<file path="src/rtl/bp_be_dual_issue_pairer_pkg.sv">
// Shared types for the dual-issue pairer: FSM state and execution pipe class.
package bp_be_pkg;

  typedef enum logic [1:0] {
    e_pair_empty  = 2'd0,
    e_pair_pair   = 2'd1,
    e_pair_single = 2'd2
  } pairer_state_e;

  typedef enum logic [1:0] {
    e_pipe_int    = 2'd0,
    e_pipe_mem    = 2'd1,
    e_pipe_long   = 2'd2,
    e_pipe_serial = 2'd3
  } pipe_class_e;

  // Two slots may share a pipe only if that pipe is the integer one; serial ops never pair.
  function automatic logic classes_conflict(input pipe_class_e a, input pipe_class_e b);
    return (a == e_pipe_serial) || (b == e_pipe_serial) ||
           ((a == b) && (a != e_pipe_int));
  endfunction

endpackage

</file>
<file path="src/rtl/bp_be_dual_issue_pairer_if.sv">
// Issue-queue, scoreboard and dispatch signals of the pairer, grouped as one bundle.
interface bp_be_dual_issue_pairer_if #(
  parameter int num_rs_p         = 2,
  parameter int reg_addr_width_p = 5,
  parameter int instr_width_p    = 64
);
  localparam int rs_w_lp = num_rs_p * reg_addr_width_p;

  logic                          pair_v_i;
  logic                          pair_ready_o;
  logic [1:0]                    slot_v_i;
  logic [2*rs_w_lp-1:0]          slot_rs_i;
  logic [2*reg_addr_width_p-1:0] slot_rd_i;
  logic [1:0]                    slot_rd_w_v_i;
  logic [3:0]                    slot_class_i;
  logic [2*instr_width_p-1:0]    slot_instr_i;
  logic [rs_w_lp-1:0]            sb_rs_o1;
  logic [rs_w_lp-1:0]            sb_rs_o2;
  logic [reg_addr_width_p-1:0]   sb_rd_o1;
  logic [reg_addr_width_p-1:0]   sb_rd_o2;
  logic [num_rs_p-1:0]           sb_rs_match_i1;
  logic [num_rs_p-1:0]           sb_rs_match_i2;
  logic                          sb_rd_match_i1;
  logic                          sb_rd_match_i2;
  logic                          score_v_o1;
  logic                          score_v_o2;
  logic [reg_addr_width_p-1:0]   score_rd_o1;
  logic [reg_addr_width_p-1:0]   score_rd_o2;
  logic                          dispatch_ready_i;
  logic [1:0]                    dispatch_v_o;
  logic [2*instr_width_p-1:0]    dispatch_instr_o;
  logic                          flush_i;

  modport slave (
    input  pair_v_i, slot_v_i, slot_rs_i, slot_rd_i, slot_rd_w_v_i, slot_class_i,
           slot_instr_i, sb_rs_match_i1, sb_rs_match_i2, sb_rd_match_i1,
           sb_rd_match_i2, dispatch_ready_i, flush_i,
    output pair_ready_o, sb_rs_o1, sb_rs_o2, sb_rd_o1, sb_rd_o2, score_v_o1,
           score_v_o2, score_rd_o1, score_rd_o2, dispatch_v_o, dispatch_instr_o
  );

  modport master (
    output pair_v_i, slot_v_i, slot_rs_i, slot_rd_i, slot_rd_w_v_i, slot_class_i,
           slot_instr_i, sb_rs_match_i1, sb_rs_match_i2, sb_rd_match_i1,
           sb_rd_match_i2, dispatch_ready_i, flush_i,
    input  pair_ready_o, sb_rs_o1, sb_rs_o2, sb_rd_o1, sb_rd_o2, score_v_o1,
           score_v_o2, score_rd_o1, score_rd_o2, dispatch_v_o, dispatch_instr_o
  );
endinterface

</file>
<file path="src/rtl/bp_be_dual_issue_pairer_conflict.sv">
// Combinational co-issue check: x0-masked scoreboard hazards plus pipe-class pairing rules.
module bp_be_pair_conflict
  import bp_be_pkg::*;
#(
  parameter int num_rs_p         = 2,
  parameter int reg_addr_width_p = 5
) (
  input  logic [num_rs_p*reg_addr_width_p-1:0] i_rs1,
  input  logic [num_rs_p*reg_addr_width_p-1:0] i_rs2,
  input  logic [reg_addr_width_p-1:0]          i_rd1,
  input  logic [reg_addr_width_p-1:0]          i_rd2,
  input  logic [num_rs_p-1:0]                  i_rs_match1,
  input  logic [num_rs_p-1:0]                  i_rs_match2,
  input  logic                                 i_rd_match1,
  input  logic                                 i_rd_match2,
  input  pipe_class_e                          i_class1,
  input  pipe_class_e                          i_class2,
  output logic                                 o_hazard1,
  output logic                                 o_pair_legal
);
  logic [num_rs_p-1:0] w_rs_hit1;
  logic [num_rs_p-1:0] w_rs_hit2;
  logic                w_hazard2;

  genvar gi;
  generate
    for (gi = 0; gi < num_rs_p; gi++) begin : g_rs_mask
      assign w_rs_hit1[gi] = i_rs_match1[gi] &
                             (i_rs1[gi*reg_addr_width_p +: reg_addr_width_p] != '0);
      assign w_rs_hit2[gi] = i_rs_match2[gi] &
                             (i_rs2[gi*reg_addr_width_p +: reg_addr_width_p] != '0);
    end
  endgenerate

  assign o_hazard1    = (|w_rs_hit1) | (i_rd_match1 & (i_rd1 != '0));
  assign w_hazard2    = (|w_rs_hit2) | (i_rd_match2 & (i_rd2 != '0));
  assign o_pair_legal = !w_hazard2 && !classes_conflict(i_class1, i_class2);
endmodule

</file>
<file path="src/rtl/bp_be_dual_issue_pairer.sv">
// Issue-stage pair holder: latches a pair, probes the scoreboard, dispatches 0/1/2 per cycle.
module bp_be_dual_issue_pairer
  import bp_be_pkg::*;
#(
  parameter int num_rs_p         = 2,
  parameter int reg_addr_width_p = 5,
  parameter int instr_width_p    = 64
) (
  input  logic                     clk_i,
  input  logic                     reset_n_i,
  bp_be_dual_issue_pairer_if.slave pif
);
  localparam int rs_w_lp = num_rs_p * reg_addr_width_p;

  pairer_state_e               r_state;
  logic [rs_w_lp-1:0]          r_rs    [2];
  logic [reg_addr_width_p-1:0] r_rd    [2];
  logic [1:0]                  r_rd_w_v;
  pipe_class_e                 r_cls   [2];
  logic [instr_width_p-1:0]    r_instr [2];

  logic [rs_w_lp-1:0]          w_in_rs    [2];
  logic [reg_addr_width_p-1:0] w_in_rd    [2];
  pipe_class_e                 w_in_cls   [2];
  logic [instr_width_p-1:0]    w_in_instr [2];
  logic                        w_src0;
  logic                        w_held, w_pair;
  logic                        w_hazard1, w_pair_legal;
  logic                        w_issue1, w_issue2, w_all_issue;
  logic                        w_accept, w_split;

  genvar gi;
  generate
    for (gi = 0; gi < 2; gi++) begin : g_in
      assign w_in_rs[gi]    = pif.slot_rs_i[gi*rs_w_lp +: rs_w_lp];
      assign w_in_rd[gi]    = pif.slot_rd_i[gi*reg_addr_width_p +: reg_addr_width_p];
      assign w_in_cls[gi]   = pipe_class_e'(pif.slot_class_i[gi*2 +: 2]);
      assign w_in_instr[gi] = pif.slot_instr_i[gi*instr_width_p +: instr_width_p];
    end
  endgenerate

  // A pair arriving with only the younger slot valid is held in the port-1 position.
  assign w_src0 = (pif.slot_v_i == 2'b10);
  assign w_held = (r_state != e_pair_empty);
  assign w_pair = (r_state == e_pair_pair);

  assign pif.sb_rs_o1 = w_held ? r_rs[0] : '0;
  assign pif.sb_rd_o1 = w_held ? r_rd[0] : '0;
  assign pif.sb_rs_o2 = w_pair ? r_rs[1] : '0;
  assign pif.sb_rd_o2 = w_pair ? r_rd[1] : '0;

  bp_be_pair_conflict #(
    .num_rs_p        (num_rs_p),
    .reg_addr_width_p(reg_addr_width_p)
  ) u_conflict (
    .i_rs1       (pif.sb_rs_o1),
    .i_rs2       (pif.sb_rs_o2),
    .i_rd1       (pif.sb_rd_o1),
    .i_rd2       (pif.sb_rd_o2),
    .i_rs_match1 (pif.sb_rs_match_i1),
    .i_rs_match2 (pif.sb_rs_match_i2),
    .i_rd_match1 (pif.sb_rd_match_i1),
    .i_rd_match2 (pif.sb_rd_match_i2),
    .i_class1    (r_cls[0]),
    .i_class2    (r_cls[1]),
    .o_hazard1   (w_hazard1),
    .o_pair_legal(w_pair_legal)
  );

  assign w_issue1    = w_held & !w_hazard1 & pif.dispatch_ready_i & !pif.flush_i;
  assign w_issue2    = w_pair & w_issue1 & w_pair_legal;
  assign w_all_issue = w_pair ? w_issue2 : w_issue1;
  assign w_split     = w_pair & w_issue1 & !w_issue2;

  assign pif.pair_ready_o = !pif.flush_i & (!w_held | w_all_issue);
  assign w_accept         = pif.pair_v_i & pif.pair_ready_o;

  assign pif.dispatch_v_o = {w_issue2, w_issue1};
  assign pif.dispatch_instr_o = {(w_issue2 ? r_instr[1] : '0), (w_issue1 ? r_instr[0] : '0)};
  assign pif.score_v_o1  = w_issue1 & r_rd_w_v[0] & (r_rd[0] != '0);
  assign pif.score_v_o2  = w_issue2 & r_rd_w_v[1] & (r_rd[1] != '0);
  assign pif.score_rd_o1 = pif.score_v_o1 ? r_rd[0] : '0;
  assign pif.score_rd_o2 = pif.score_v_o2 ? r_rd[1] : '0;

  always_ff @(posedge clk_i or negedge reset_n_i) begin
    if (!reset_n_i) begin
      r_state  <= e_pair_empty;
      r_rd_w_v <= '0;
      for (int i = 0; i < 2; i++) begin
        r_rs[i]    <= '0;
        r_rd[i]    <= '0;
        r_cls[i]   <= e_pipe_int;
        r_instr[i] <= '0;
      end
    end else if (pif.flush_i) begin
      r_state  <= e_pair_empty;
      r_rd_w_v <= '0;
    end else if (w_accept) begin
      case (pif.slot_v_i)
        2'b11:        r_state <= e_pair_pair;
        2'b01, 2'b10: r_state <= e_pair_single;
        default:      r_state <= e_pair_empty;
      endcase
      r_rs[0]     <= w_in_rs[w_src0];
      r_rd[0]     <= w_in_rd[w_src0];
      r_cls[0]    <= w_in_cls[w_src0];
      r_instr[0]  <= w_in_instr[w_src0];
      r_rd_w_v[0] <= pif.slot_rd_w_v_i[w_src0];
      r_rs[1]     <= w_in_rs[1];
      r_rd[1]     <= w_in_rd[1];
      r_cls[1]    <= w_in_cls[1];
      r_instr[1]  <= w_in_instr[1];
      r_rd_w_v[1] <= pif.slot_rd_w_v_i[1];
    end else if (w_split) begin
      // Younger instruction moves to the port-1 position and is retried alone.
      r_state     <= e_pair_single;
      r_rs[0]     <= r_rs[1];
      r_rd[0]     <= r_rd[1];
      r_cls[0]    <= r_cls[1];
      r_instr[0]  <= r_instr[1];
      r_rd_w_v[0] <= r_rd_w_v[1];
    end else if (w_all_issue) begin
      r_state <= e_pair_empty;
    end
  end
endmodule
</file>
<file path="src/flat_wrapper.sv">
// flat-port wrapper written by rule: the top's interface ports become plain ports
module bp_be_dual_issue_pairer_flat import bp_be_pkg::*;
#(
  parameter int num_rs_p         = 2,
  parameter int reg_addr_width_p = 5,
  parameter int instr_width_p    = 64
)
  (clk_i, reset_n_i, pif_pair_v_i, pif_slot_v_i, pif_slot_rs_i, pif_slot_rd_i, pif_slot_rd_w_v_i, pif_slot_class_i, pif_slot_instr_i, pif_sb_rs_match_i1, pif_sb_rs_match_i2, pif_sb_rd_match_i1, pif_sb_rd_match_i2, pif_dispatch_ready_i, pif_flush_i, pif_pair_ready_o, pif_sb_rs_o1, pif_sb_rs_o2, pif_sb_rd_o1, pif_sb_rd_o2, pif_score_v_o1, pif_score_v_o2, pif_score_rd_o1, pif_score_rd_o2, pif_dispatch_v_o, pif_dispatch_instr_o);
  bp_be_dual_issue_pairer_if #(.num_rs_p(num_rs_p), .reg_addr_width_p(reg_addr_width_p), .instr_width_p(instr_width_p)) pif_i ();
  input  logic clk_i;
  input  logic reset_n_i;
  input wire logic [$bits(pif_i.pair_v_i)-1:0] pif_pair_v_i;
  input wire logic [$bits(pif_i.slot_v_i)-1:0] pif_slot_v_i;
  input wire logic [$bits(pif_i.slot_rs_i)-1:0] pif_slot_rs_i;
  input wire logic [$bits(pif_i.slot_rd_i)-1:0] pif_slot_rd_i;
  input wire logic [$bits(pif_i.slot_rd_w_v_i)-1:0] pif_slot_rd_w_v_i;
  input wire logic [$bits(pif_i.slot_class_i)-1:0] pif_slot_class_i;
  input wire logic [$bits(pif_i.slot_instr_i)-1:0] pif_slot_instr_i;
  input wire logic [$bits(pif_i.sb_rs_match_i1)-1:0] pif_sb_rs_match_i1;
  input wire logic [$bits(pif_i.sb_rs_match_i2)-1:0] pif_sb_rs_match_i2;
  input wire logic [$bits(pif_i.sb_rd_match_i1)-1:0] pif_sb_rd_match_i1;
  input wire logic [$bits(pif_i.sb_rd_match_i2)-1:0] pif_sb_rd_match_i2;
  input wire logic [$bits(pif_i.dispatch_ready_i)-1:0] pif_dispatch_ready_i;
  input wire logic [$bits(pif_i.flush_i)-1:0] pif_flush_i;
  output wire logic [$bits(pif_i.pair_ready_o)-1:0] pif_pair_ready_o;
  output wire logic [$bits(pif_i.sb_rs_o1)-1:0] pif_sb_rs_o1;
  output wire logic [$bits(pif_i.sb_rs_o2)-1:0] pif_sb_rs_o2;
  output wire logic [$bits(pif_i.sb_rd_o1)-1:0] pif_sb_rd_o1;
  output wire logic [$bits(pif_i.sb_rd_o2)-1:0] pif_sb_rd_o2;
  output wire logic [$bits(pif_i.score_v_o1)-1:0] pif_score_v_o1;
  output wire logic [$bits(pif_i.score_v_o2)-1:0] pif_score_v_o2;
  output wire logic [$bits(pif_i.score_rd_o1)-1:0] pif_score_rd_o1;
  output wire logic [$bits(pif_i.score_rd_o2)-1:0] pif_score_rd_o2;
  output wire logic [$bits(pif_i.dispatch_v_o)-1:0] pif_dispatch_v_o;
  output wire logic [$bits(pif_i.dispatch_instr_o)-1:0] pif_dispatch_instr_o;
  assign pif_i.pair_v_i = pif_pair_v_i;
  assign pif_i.slot_v_i = pif_slot_v_i;
  assign pif_i.slot_rs_i = pif_slot_rs_i;
  assign pif_i.slot_rd_i = pif_slot_rd_i;
  assign pif_i.slot_rd_w_v_i = pif_slot_rd_w_v_i;
  assign pif_i.slot_class_i = pif_slot_class_i;
  assign pif_i.slot_instr_i = pif_slot_instr_i;
  assign pif_i.sb_rs_match_i1 = pif_sb_rs_match_i1;
  assign pif_i.sb_rs_match_i2 = pif_sb_rs_match_i2;
  assign pif_i.sb_rd_match_i1 = pif_sb_rd_match_i1;
  assign pif_i.sb_rd_match_i2 = pif_sb_rd_match_i2;
  assign pif_i.dispatch_ready_i = pif_dispatch_ready_i;
  assign pif_i.flush_i = pif_flush_i;
  assign pif_pair_ready_o = pif_i.pair_ready_o;
  assign pif_sb_rs_o1 = pif_i.sb_rs_o1;
  assign pif_sb_rs_o2 = pif_i.sb_rs_o2;
  assign pif_sb_rd_o1 = pif_i.sb_rd_o1;
  assign pif_sb_rd_o2 = pif_i.sb_rd_o2;
  assign pif_score_v_o1 = pif_i.score_v_o1;
  assign pif_score_v_o2 = pif_i.score_v_o2;
  assign pif_score_rd_o1 = pif_i.score_rd_o1;
  assign pif_score_rd_o2 = pif_i.score_rd_o2;
  assign pif_dispatch_v_o = pif_i.dispatch_v_o;
  assign pif_dispatch_instr_o = pif_i.dispatch_instr_o;
  bp_be_dual_issue_pairer #(.num_rs_p(num_rs_p), .reg_addr_width_p(reg_addr_width_p), .instr_width_p(instr_width_p)) u_core (.clk_i(clk_i), .reset_n_i(reset_n_i), .pif(pif_i));
endmodule
</file>
<file path="config.mk">
export PLATFORM = ihp-sg13g2
export DESIGN_NAME = bp_be_dual_issue_pairer_flat
export DESIGN_NICKNAME = d
export VERILOG_FILES = /design/src/rtl/bp_be_dual_issue_pairer_pkg.sv /design/src/rtl/bp_be_dual_issue_pairer_if.sv /design/src/rtl/bp_be_dual_issue_pairer_conflict.sv /design/src/rtl/bp_be_dual_issue_pairer.sv /design/src/flat_wrapper.sv
export SDC_FILE = /design/constraint.sdc
export NUM_CORES = 1
export LEC_CHECK = 0
export ABC_AREA = 1
export BUFFER_PORTS_ARGS = -buffer_cell sg13g2_buf_2
export CORE_MARGIN = 30
export CORE_UTILIZATION = 40
export CTS_BUF_LIST = sg13g2_buf_16
export CTS_CLUSTER_SIZE = 6
export DETAILED_ROUTE_END_ITERATION = 8
export PLACE_DENSITY = 0.65
export SETUP_SLACK_MARGIN = 0.5
export SLEW_MARGIN = 20
export SYNTH_ARGS = -nofsm -noshare
export SYNTH_HDL_FRONTEND = slang
export SYNTH_SLANG_ARGS = --single-unit
export TNS_END_PERCENT = 30
</file>
<file path="constraint.sdc">
create_clock -name clk_i -period 2.09 [get_ports clk_i]
set_clock_uncertainty 0.2 [all_clocks]
set_input_delay 0.1045 -clock clk_i [delete_from_list [all_inputs] [get_ports clk_i]]
set_output_delay 0.1045 -clock clk_i [all_outputs]
set_load 0.03 [all_outputs]
</file>
==> key figures, run 1 <==
Timing
  – Fin crit share: 101.8%
  – Fin. Hold Viols: 0
  – Worst Max-Slew Pin Slew: 270.0 ps
  – Number of max-fanout violations in the final report: 1
  – Achievable clock frequency: roughly 0.47 GHz
  – Unrepaired setup endpoints after global routing: true
  – Final setup vio count: 10
  – Final slew viol count: 0
  – Setup slack of the critical path after layout: -38.64 ps
  – Time the final worst path needs with I/O delays and setup: about 2100 ps
  – Max-slew headroom: a little under 90%

Final layout
  – Synthesis-to-layout area growth: 72.73%
  – Footprint of the multi-input gates: 8212 sq um
  – Fraction of layout instances using a drive strength above 1: approximately a third
  – Sequential cell area: roughly 8200 sq um
  – Most common cell after layout, fill and taps aside: buf_2
  – Antenna Diode Count: 0
  – Commonest cells after routing, fill and taps aside: buf_2 (314), nand2_1 (294), o21ai_1 (206)
  – Final Cell Area: 29,870 sq um
  – Final #Nets: 2,207
  – Fillers: between 1,500 and 2,000
  – Non-filler instance count after layout: 2,034

Clock tree
  – Clk Latency, worst-skew pair: ~290 ps
  – Depth of the CTS H-tree: 5
  – Number of CTS-inserted buffers: 49
  – Root buffer cell: buf_16
  – Clock transition at the registers of the reported paths: roughly 20 ps
  – CTS Buffer Depth: 3
  – Clock tree from TritonCTS: built
  – Clock sinks: approximately 170

Global routing
  – Overall overflow remaining after global route: 0
  – Metal4 track demand over resource in global routing: 0.5776%
  – Layer with the highest usage: Metal2
  – Global-route wire length before repair: 83,930 um
  – Number of antenna violations at the first check in global routing: 0
  – Metal2 Usage GRT: around a quarter
  – Vias in the first global route: between 10,000 and 15,000
  – Metal3 routing resource usage after global routing: approximately 15%
  – Global routing usage summed across all routing layers: 10.26%
  – Maximum number of pins on one net before global-route repair: 17

Die
  – Die area: 71,780 sq um
  – Vertical die dimension: approximately 270 um
  – Cell row count: 54
  – Count of boundary I/O pins: 350
  – Count of inserted tapcells: 0
  – Initial core utilization: between 40% and 50%
  – Die outline width: 267.9 um
  – Core Region: 42,330 sq um

Synth
  – Synth cell types: 20
  – Sequential element share of the synthesized area: 47.03%
  – Mapped Cells: 1,285
  – Yosys warning total: 1
  – FF+latch count, synth: roughly 170
  – Synthesized Nets: around 1,500
  – Synthesized cell area: roughly 17,000 sq um
  – Average instance area after synthesis: 13.46 sq um

Flow run
  – Max Cap Viol: 0

Routing
  – Drc violations: 0
  – Detailed-route wire length: 62,140 um
  – Number of nets with antenna violations after routing: 0
  – Routed wire per std cell: 30.55 um
  – Ratio of routed vias to standard cells: 5.757
  – DRT Pass-1 Iters: 5
  – Routed via count: 11,710
  – First DRT Iteration DRCs: 945

Status
  – Violated checks: fanout limit, setup timing
  – Status: complete, but fails checks

Worst setup path
  – Number of cells on the worst reg-to-reg path: 19
  – Startpoint kind of the worst setup timing path: register
  – Worst Path Required: 1790 ps
  – Terminus of the critical flop-to-flop path: u_core.r_state[1]
  – Maximum fanout along the worst path: 8
  – CP endpoint kind: output pin
  – Origin of the critical flop-to-flop path: u_core.r_rd[1]
  – Reg-to-reg slack, setup: -40 ps
  – Type of the worst setup path: register to output pin
  – Arrival time of the worst setup path: 1820 ps

Power
  – Static leakage power: 1.146 uW
  – Total internal power: just under 10,000 uW
  – Maximum vdd ir drop: 7.507 mV
  – Switching power share of the total: a little over 20%
  – Logic gate share of total power: 16.5%
  – Sw power: roughly 2400 uW
  – Part of the total power dissipated in sequential elements: 44.5%
  – Cell Pwr Density: 404.1 nW/um^2
  – Power share of the clock group: 39.0%

Placement
  – Post-place instance area: between 20,000 and 25,000 sq um
  – Detailed Place HPWL: 44,010 um
  – Routability-driven placement congestion ratio: 0.6017
  – Total placed cells including tap cells: 1,729
  – Count of input and output buffers: 349

Hold path
  – Startpoint of the most critical hold path: pif_pair_v_i
  – Hold EP: u_core.r_instr[76]
  – Class of the worst hold path: primary input to register
  – Worst hold path stage count: 5
-- power by group through the flow --
| stage | clock network (uW) | logic, uW | registers, uW |
|---|---|---|---|
| floorplan | 0 | 932 | 5270 |
| global placement | 0 | 1290 | 5370 |
| detailed placement | 0 | 1310 | 5370 |
| CTS | 4710 | 1560 | 5350 |
| global route | 4850 | 2130 | 5420 |
| finish | 4700 | 1990 | 5380 |
-- state kept, by name (all words and copies together) (netlist names) --
register / cells
u_core.r_rd_w_v: 2
u_core.r_rs: 20
u_core.r_instr: 128
u_core.r_cls: 4
u_core.r_rd: 10
u_core.r_state: 2
-- synth_stat cells --
master	count	share of area, %
a21o_1	1	0.073
a21oi_1	44	2.3
buf_1	41	1.7
buf_2	19	1.0
buf_4	24	2.0
buf_8	9	1.2
dfrbpq_1	166	47
inv_1	102	3.2
inv_2	3	0.13
inv_8	1	0.10
nand2_1	383	16
nand2_2	3	0.19
nand2b_1	3	0.16
nand3_1	56	2.9
nand3b_1	1	0.073
nor2_1	74	3.1
nor2_2	2	0.13
nor2b_1	145	7.6
nor3_1	2	0.10
o21ai_1	206	11
-- routing by layer --
metal   share of wire (%)  up-vias  wire length (um)
Metal1                  -     5677                 -
Metal5                  0        -                 0
Metal4                6.1        2              3792
Metal3                 40      459             24820
Metal2                 54     5571             33520
-- metrics by stage --
stage          setup slack (ps)  power [uW]  util, %  setup TNS (ps)  hold WS (ps)
2_1_floorplan             371.6        6202        -               0         1.508
3_3_place_gp              53.86        6659    49.53               0         79.58
3_5_place_dp              65.52        6682    49.53               0         81.13
4_1_cts                   5.238       11620    63.18               0         12.19
5_1_grt                  -217.8       12410    70.56          -17560         26.27
6_report                 -38.64       12070    70.56          -168.5         39.92
-- worst max path at each step --
stage / cells after the start / slack (ps) / endpoint / startpoint
2_1_floorplan: 16 / 370 / u_core.r_instr[76] / u_core.r_state[0]
4_1_cts: 17 / 5 / pif_dispatch_instr_o[95] / u_core.r_state[1]
5_1_grt: 19 / -220 / u_core.r_state[1] / u_core.r_rd[1]
3_3_place_gp: 13 / 50 / u_core.r_instr[93] / u_core.r_rd[4]
3_5_place_dp: 13 / 70 / u_core.r_instr[94] / u_core.r_rd[4]
6_report: 16 / -40 / pif_dispatch_instr_o[65] / u_core.r_state[0]
-- cells by family after synthesis --
| logic type | Yosys count | synth area share [%] |
|---|---|---|
| flops | 166 | 47.03 |
| buf+inv | 199 | 9.402 |
| compound gates | 251 | 13.19 |
| simple gates | 669 | 30.38 |
-- area by class of cell --
cell class	instances	share of cell area, %
repair buffers	787	35.53
clock buffers	49	7.442
multi-input cells	920	27.50
inverters	106	2.132
flip-flops and latches	166	27.29
clock inverters	6	0.1093
-- repair_timing --
action | 4_1_cts | 5_1_grt
pin swaps | 9 | 46
hold buffers | 168 | 0
endpoints found under the hold margin | 166 | 0
setup endpoints to repair | 311 | 317
gates resized for setup | 94 | 399
setup buffers | 26 | 56
gates cloned | 0 | 0
-- critical path: stages, from the launching register on --
cell	delay [ps]
dfrbpq_2	190
nor2_2	100
buf_8	110
buf_8	70
nor2b_2	40
nor3_2	90
a21oi_2	80
nor2_2	60
buf_2	90
nand2_2	50
nor2_2	80
inv_2	80
buf_8	100
buf_16	90
buf_8	90
nor2b_1	80
buf_2	140
No activity file was read; power rests on OpenSTA's default activity.
==> run 2, diff against run 1 <==
--- a/config.mk
+++ b/config.mk
@@ -6,6 +6,7 @@
 export NUM_CORES = 1
 export LEC_CHECK = 0
 export ABC_AREA = 1
+export ABC_CLOCK_PERIOD_IN_PS = 2600
 export BUFFER_PORTS_ARGS = -buffer_cell sg13g2_buf_2
 export CORE_MARGIN = 30
 export CORE_UTILIZATION = 40
==> constraint.sdc (replaced) <==
create_clock -name clk_i -period 2.6 [get_ports clk_i]
set_clock_uncertainty 0.2 [all_clocks]
set_input_delay 0.13 -clock clk_i [delete_from_list [all_inputs] [get_ports clk_i]]
set_output_delay 0.13 -clock clk_i [all_outputs]
set_load 0.03 [all_outputs]
==> run 2 against run 1 <==
The flow finishes with violations (fanout limit); sequential share of layout area increased by 1.6 points; critical path depth fell by 2; wire length down 4.9%; design area fell by 5.8%; core utilization fell by 4.1 points; clock-buffer cell count is the same; global-route usage fell by 0.058 points; sequential power decreased by 20%; combinational power fell by 27%; worst setup slack gained 520 ps; non-clock buffer count shrank 48; hold slack got worse by 25 ps; critical path type unchanged; critical endpoint is now pif_score_rd_o2[0].
==> key figures, run 2 (synthesis results as in run 1) <==
Status
  – Status: complete, but fails checks
  – Violated checks: fanout limit

Worst setup path
  – Maximum fanout along the worst path: 6
  – CP endpoint kind: output pin
  – Type of the worst setup path: register to output pin
  – Worst Path Required: 2270 ps
  – Arrival time of the worst setup path: 1790 ps
  – Startpoint kind of the worst setup timing path: register

Clock tree
  – Number of CTS-inserted buffers: 49
  – Depth of the CTS H-tree: 5
  – Clock transition at the registers of the reported paths: 20 ps
  – Clock tree from TritonCTS: built
  – CTS Buffer Depth: 3
  – Root buffer cell: buf_16
  – Clk Latency, worst-skew pair: 290 ps
  – Clock sinks: roughly 170

Final layout
  – Fraction of layout instances using a drive strength above 1: 32.53%
  – Core utilization of the finished layout: 66.48%
  – Fillers: 1,997
  – Non-filler instance count after layout: 1,986
  – Most common cell after layout, fill and taps aside: buf_2
  – Synthesis-to-layout area growth: 62.74%
  – Antenna Diode Count: 0
  – Final #Nets: 2,159
  – Final Cell Area: approximately 28,000 sq um
  – Most flop-heavy register: u_core.r_instr
  – Commonest cells after routing, fill and taps aside: buf_2 (361), nand2_1 (308), o21ai_1 (206)
  – Largest regs: u_core.r_instr (128), u_core.r_rs (20), u_core.r_rd (10)
  – Number of flip-flops in the largest register: 128

Timing
  – Fin. Hold Viols: 0
  – Number of max-fanout violations in the final report: 1
  – Fin crit share: about four fifths
  – Achievable clock frequency: 0.4709 GHz
  – Time the final worst path needs with I/O delays and setup: 2124 ps
  – Max-slew headroom: between 80% and 90%
  – TNS Setup: 0 ps
  – Worst hold margin: 15.32 ps
  – Unrepaired setup endpoints after global routing: true
  – Worst Max-Slew Pin Slew: 323.2 ps
  – Final slew viol count: 0
  – Final setup vio count: 0

Routing
  – Routed wire per std cell: 29.74 um
  – Metal4 wire length: about 2600 um
  – First DRT Iteration DRCs: 736
  – Detailed-route wire length: 59,070 um
  – Wire length on Metal3: 24,880 um
  – Ratio of routed vias to standard cells: 5.647
  – Sum of routed wire segments on Metal2: between 30,000 and 40,000 um
  – Drc violations: 0
  – Routed via count: 11,220
  – Number of nets with antenna violations after routing: 0
  – DRT Pass-1 Iters: 4

Placement
  – Detailed Place HPWL: 43,440 um
  – Count of input and output buffers: 349
  – Total placed cells including tap cells: 1,711
  – Post-place instance area: 20,710 sq um
  – Routability-driven placement congestion ratio: ~0.60

Power
  – Static leakage power: 1.187 uW
  – Cell Pwr Density: approximately 340 nW/um^2
  – Maximum vdd ir drop: 8.337 mV
  – Part of the total power dissipated in sequential elements: a little under half
  – Logic gate share of total power: 15.3%
  – Switching power share of the total: around a fifth
  – Total internal power: 7653 uW
  – Power share of the clock group: between 30% and 40%
  – Sw power: 1864 uW

Global routing
  – Vias in the first global route: 11,120
  – Global-route wire length before repair: 83,470 um
  – Number of antenna violations at the first check in global routing: 0
  – Global routing usage summed across all routing layers: 10.20%
  – Overall overflow remaining after global route: 0
  – Maximum number of pins on one net before global-route repair: 17

Die
  – Initial core utilization: around 41%
  – Core Region: 42,330 sq um
  – Vertical die dimension: 267.9 um
  – Die area: 71,780 sq um
  – Cell row count: 54
  – Die outline width: 267.9 um
  – Count of boundary I/O pins: 350
  – Count of inserted tapcells: 0

Hold path
  – Class of the worst hold path: primary input to register

Flow run
  – Max Cap Viol: 0
==> run 2: cell types whose count changed in the layout (fill, tap and decap cells not counted), sizes merged <==
cell / before / now
buf: 668 / 625
dlygate4sd3: 168 / 163
==> run 2: path summary, 6_finish.rpt <==
check / cells after the start / slack (ps) / start / end
max: 14 / 480 / u_core.r_state[0] / pif_score_rd_o2[0]
min: 7 / 20 / pif_slot_instr_i[37] / u_core.r_instr[101]
max reg2reg: 19 / 490 / u_core.r_state[0] / u_core.r_instr[79]
min reg2reg: 2 / 90 / u_core.r_instr[88] / u_core.r_instr[88]
max in group asynchronous: 6 / 1140 / reset_n_i / u_core.r_rs[4]
min in group asynchronous: 2 / 270 / reset_n_i / u_core.r_instr[52]
==> run 2: cell type report <==
| type | count | area, sq um | area share (%) |
|---|---|---|---|
| Clock buffer | 49 | 2223 | 7.899 |
| Clock inverter | 6 | 32.66 | 0.1161 |
| Inverter | 106 | 615.1 | 2.186 |
| Multi-Input combinational cell | 920 | 8029 | 28.53 |
| Sequential cell | 166 | 8136 | 28.91 |
| Timing Repair Buffer | 739 | 9105 | 32.36 |
==> run 2: critical path, cell delays in order (launching register included) <==
cell and delay, ps:
dfrbpq_2 180, nor2_2 90, buf_8 100, buf_1 90, nor2b_1 70, nor2_2 80
a21oi_2 70, nor2_2 110, nand2_2 60, nor2_2 100, buf_2 100, nand3_1 90
buf_4 130, nor2_2 80, buf_4 130
==> run 2: metrics by stage <==
stage / total power (uW) / worst slack [ps]
finish: 9518 / 476.4
global route: 9801 / 345.1
CTS: 9273 / 470.7
detailed placement: 5339 / 216.9
global placement: 5316 / 313.2
floorplan: 4976 / 856.8
==> run 2: timing repair <==
action / CTS / global route
endpoints found under the setup margin: 293 / 279
endpoints found under the hold margin: 164 / 0
setup buffers: 17 / 40
resized for setup: 70 / 299
pin swaps: 9 / 31
hold buffers: 163 / 0
==> run 2: per-layer routing <==
metal   global-route usage [%]  share of wire, %
Metal2                   25.82                54
Metal5                       0             0.015
Metal4                  0.3156               4.3
Metal3                   15.76                42
==> run 2: power groups by stage <==
stage | Sequential, uW | Clock, uW | Combinational [uW]
final | 4310 | 3760 | 1460
after global routing | 4340 | 3880 | 1580
after CTS | 4290 | 3770 | 1210
after detailed placement | 4310 | 0 | 1030
after global placement | 4300 | 0 | 1010
after floorplan | 4240 | 0 | 740
==> run 3, diff against run 2 <==
--- a/config.mk
+++ b/config.mk
@@ -6,7 +6,7 @@
 export NUM_CORES = 1
 export LEC_CHECK = 0
 export ABC_AREA = 1
-export ABC_CLOCK_PERIOD_IN_PS = 2600
+export ABC_CLOCK_PERIOD_IN_PS = 2200
 export BUFFER_PORTS_ARGS = -buffer_cell sg13g2_buf_2
 export CORE_MARGIN = 30
 export CORE_UTILIZATION = 40
==> constraint.sdc (replaced) <==
create_clock -name clk_i -period 2.2 [get_ports clk_i]
set_clock_uncertainty 0.2 [all_clocks]
set_input_delay 0.11 -clock clk_i [delete_from_list [all_inputs] [get_ports clk_i]]
set_output_delay 0.11 -clock clk_i [all_outputs]
set_load 0.03 [all_outputs]
==> run 3 against run 2 <==
The run ends with fanout limit, setup timing unresolved; clock power increased by 18%; sequential share of layout area decreased by 3.7 points; critical path type unchanged; wire length increased by 11%; via count increased by 6.0%; core utilization increased by 9.6 points; first-iteration DRC count increased by 33%.
==> key figures, run 3 (synthesis results as in run 1) <==
Timing
  – Worst hold margin: roughly 34 ps
  – Time the final worst path needs with I/O delays and setup: around 2300 ps
  – Unrepaired setup endpoints after global routing: true
  – Worst Max-Slew Pin Slew: 243.1 ps
  – Max-slew headroom: roughly 90%
  – Number of max-fanout violations in the final report: 1
  – Fin crit share: 103.1%
  – Setup slack of the critical path after layout: -69.08 ps
  – Final slew viol count: 0
  – Final setup vio count: 5
  – Fin. Hold Viols: 0
  – Achievable clock frequency: about 0.44 GHz

Worst setup path
  – Number of cells on the worst reg-to-reg path: 21
  – Maximum fanout along the worst path: 5
  – Arrival time of the worst setup path: 1960 ps
  – Startpoint kind of the worst setup timing path: register
  – Slowest library cell on the worst path: dfrbpq_2
  – CP endpoint kind: output pin
  – Crit path to: pif_sb_rd_o1[1]
  – Most used cell along the critical path: buf_1
  – Type of the worst setup path: register to output pin
  – Delay of the slowest cell on the worst path: 180 ps
  – List of cells traversed by the critical path: nor2_2, buf_1, buf_2, buf_2, buf_1, buf_1, buf_1, buf_1, buf_1, buf_1, buf_1, buf_1, buf_1, buf_1, buf_1, buf_1, buf_2, buf_8, nor2_1, buf_4
  – Terminus of the critical flop-to-flop path: u_core.r_instr[125]
  – Origin of the critical flop-to-flop path: u_core.r_state[0]
  – Worst setup path startpoint: u_core.r_state[0]
  – Crit path buf inv count: 18
  – Crit-path leading delay family: buffers and inverters
  – Worst path depth: 20
  – Worst Path Required: 1890 ps
  – Reg-to-reg slack, setup: ~80 ps

Power
  – Cell Pwr Density: approximately 360 nW/um^2
  – Sw power: 2321 uW
  – Power share of the clock group: 38.4%
  – Total internal power: 9283 uW
  – Part of the total power dissipated in sequential elements: 44.1%
  – Maximum vdd ir drop: 22.61 mV
  – Logic gate share of total power: 17.5%
  – Static leakage power: approximately 1.1 uW
  – Switching power share of the total: 20.00%

Clock tree
  – Clk Latency, worst-skew pair: around 290 ps
  – Clock transition at the registers of the reported paths: approximately 20 ps
  – Depth of the CTS H-tree: 5
  – CTS Buffer Depth: 3
  – Number of CTS-inserted buffers: 49
  – Clock tree from TritonCTS: built
  – Clock sinks: 166
  – Root buffer cell: buf_16

Die
  – Cell row count: 54
  – Die area: roughly 72,000 sq um
  – Core Region: 42,330 sq um
  – Initial core utilization: 40.85%
  – Count of boundary I/O pins: 350
  – Die outline width: 267.9 um
  – Count of inserted tapcells: 0
  – Vertical die dimension: 267.9 um

Global routing
  – Global routing usage summed across all routing layers: between 10% and 20%
  – Metal2 Usage GRT: 26.20%
  – Vias in the first global route: 11,070
  – Global-route wire length before repair: 84,140 um
  – Layer with the highest usage: Metal2
  – Number of antenna violations at the first check in global routing: 0
  – Metal4 track demand over resource in global routing: under 10%
  – Maximum number of pins on one net before global-route repair: 17
  – Overall overflow remaining after global route: 0
  – Metal3 routing resource usage after global routing: between 10% and 20%

Placement
  – Detailed Place HPWL: 43,540 um
  – Count of input and output buffers: between 300 and 400
  – Pre-CTS worst setup slack: -14.07 ps
  – Routability-driven placement congestion ratio: 0.6033
  – Total placed cells including tap cells: 1,730

Final layout
  – Fraction of layout instances using a drive strength above 1: between 30% and 40%
  – Number of flip-flops in the largest register: ~130
  – Largest regs: u_core.r_instr (128), u_core.r_rs (20), u_core.r_rd (10)
  – Synthesis-to-layout area growth: 86.27%
  – Most flop-heavy register: u_core.r_instr
  – Non-filler instance count after layout: 2,024
  – Commonest cells after routing, fill and taps aside: nand2_1 (295), buf_2 (245), o21ai_1 (206)
  – Fillers: 1,534
  – Final #Nets: between 2,000 and 2,500
  – Antenna Diode Count: 0
  – Most common cell after layout, fill and taps aside: nand2_1

Routing
  – Detailed-route wire length: around 66,000 um
  – Number of nets with antenna violations after routing: 0
  – Routed via count: 11,890
  – Ratio of routed vias to standard cells: between 5 and 6
  – First DRT Iteration DRCs: 979
  – DRT Pass-1 Iters: 5
  – Drc violations: 0
  – Routed wire per std cell: 32.48 um

Status
  – Violated checks: fanout limit, setup timing
  – Status: complete, but fails checks

Flow run
  – Max Cap Viol: 0

Hold path
  – Class of the worst hold path: primary input to register
run 3: worst min-delay path by stage:
stage | from | endpoint | slack [ps] | cells past startpoint
finish | pif_flush_i | u_core.r_instr[75] | 30 | 7
global placement | u_core.r_instr[90] | u_core.r_instr[90] | 80 | 2
detailed placement | u_core.r_instr[69] | u_core.r_instr[69] | 80 | 2
CTS | pif_flush_i | u_core.r_instr[75] | 1 | 7
global route | pif_flush_i | u_core.r_instr[75] | 20 | 7
floorplan | reset_n_i | u_core.r_cls[0] | 7 | 0
run 3: stage by stage:
step / total power (uW) / setup TNS (ps) / util, % / area (sq um)
floorplan: 5891 / 0 / - / 17330
global placement: 6333 / 0 / 49.74 / 21050
detailed placement: 6355 / -44.29 / 49.76 / 21060
CTS: 11040 / 0 / 64.22 / 27180
global route: 11930 / -5177 / 76.10 / 32210
finish: 11610 / -283.8 / 76.10 / 32210
run 3: what timing repair did:
action	4_1_cts	5_1_grt
gates cloned	0	0
hold endpoints to repair	169	0
setup endpoints to repair	309	322
hold buffers	170	0
resized for setup	119	650
setup buffers	39	29
pin swaps	5	98
run 3: final cells by class:
type                            instances  area, sq um  share of cell area (%)
Clock buffer                           49         2223                   6.901
Clock inverter                          7        38.10                  0.1183
Inverter                              106        662.3                   2.056
Multi-Input combinational cell        920         8326                   25.85
Sequential cell                       166         8136                   25.26
Timing Repair Buffer                  776        12820                   39.82
run 3: per-layer routing:
metal	part of all wire [%]	wire length, um
Metal2	54	35240
Metal3	38	25270
Metal4	7.9	5200
Metal5	0.029	19
run 3: power by group through the flow:
stage,Combinational [uW],Clock [uW],Sequential (uW)
finish,2030,4450,5120
global placement,1230,0,5100
global route,2160,4610,5160
CTS,1490,4460,5090
floorplan,884,0,5010
detailed placement,1250,0,5100
run 3: worst register-to-register path, stage by stage (launching register included):
cell and delay [ps]:
dfrbpq_2 180, nor2_2 100, buf_8 110, nor2b_2 40
nor2_2 60, nand3_1 90, nand2_1 80, nand2_2 60
nor2_2 60, buf_1 90, buf_1 80, nand2_2 60
nand2_2 50, nand3_1 90, buf_4 120, buf_8 80
buf_16 90, buf_16 80, buf_16 80, buf_8 70
o21ai_1 50, a21oi_1 100
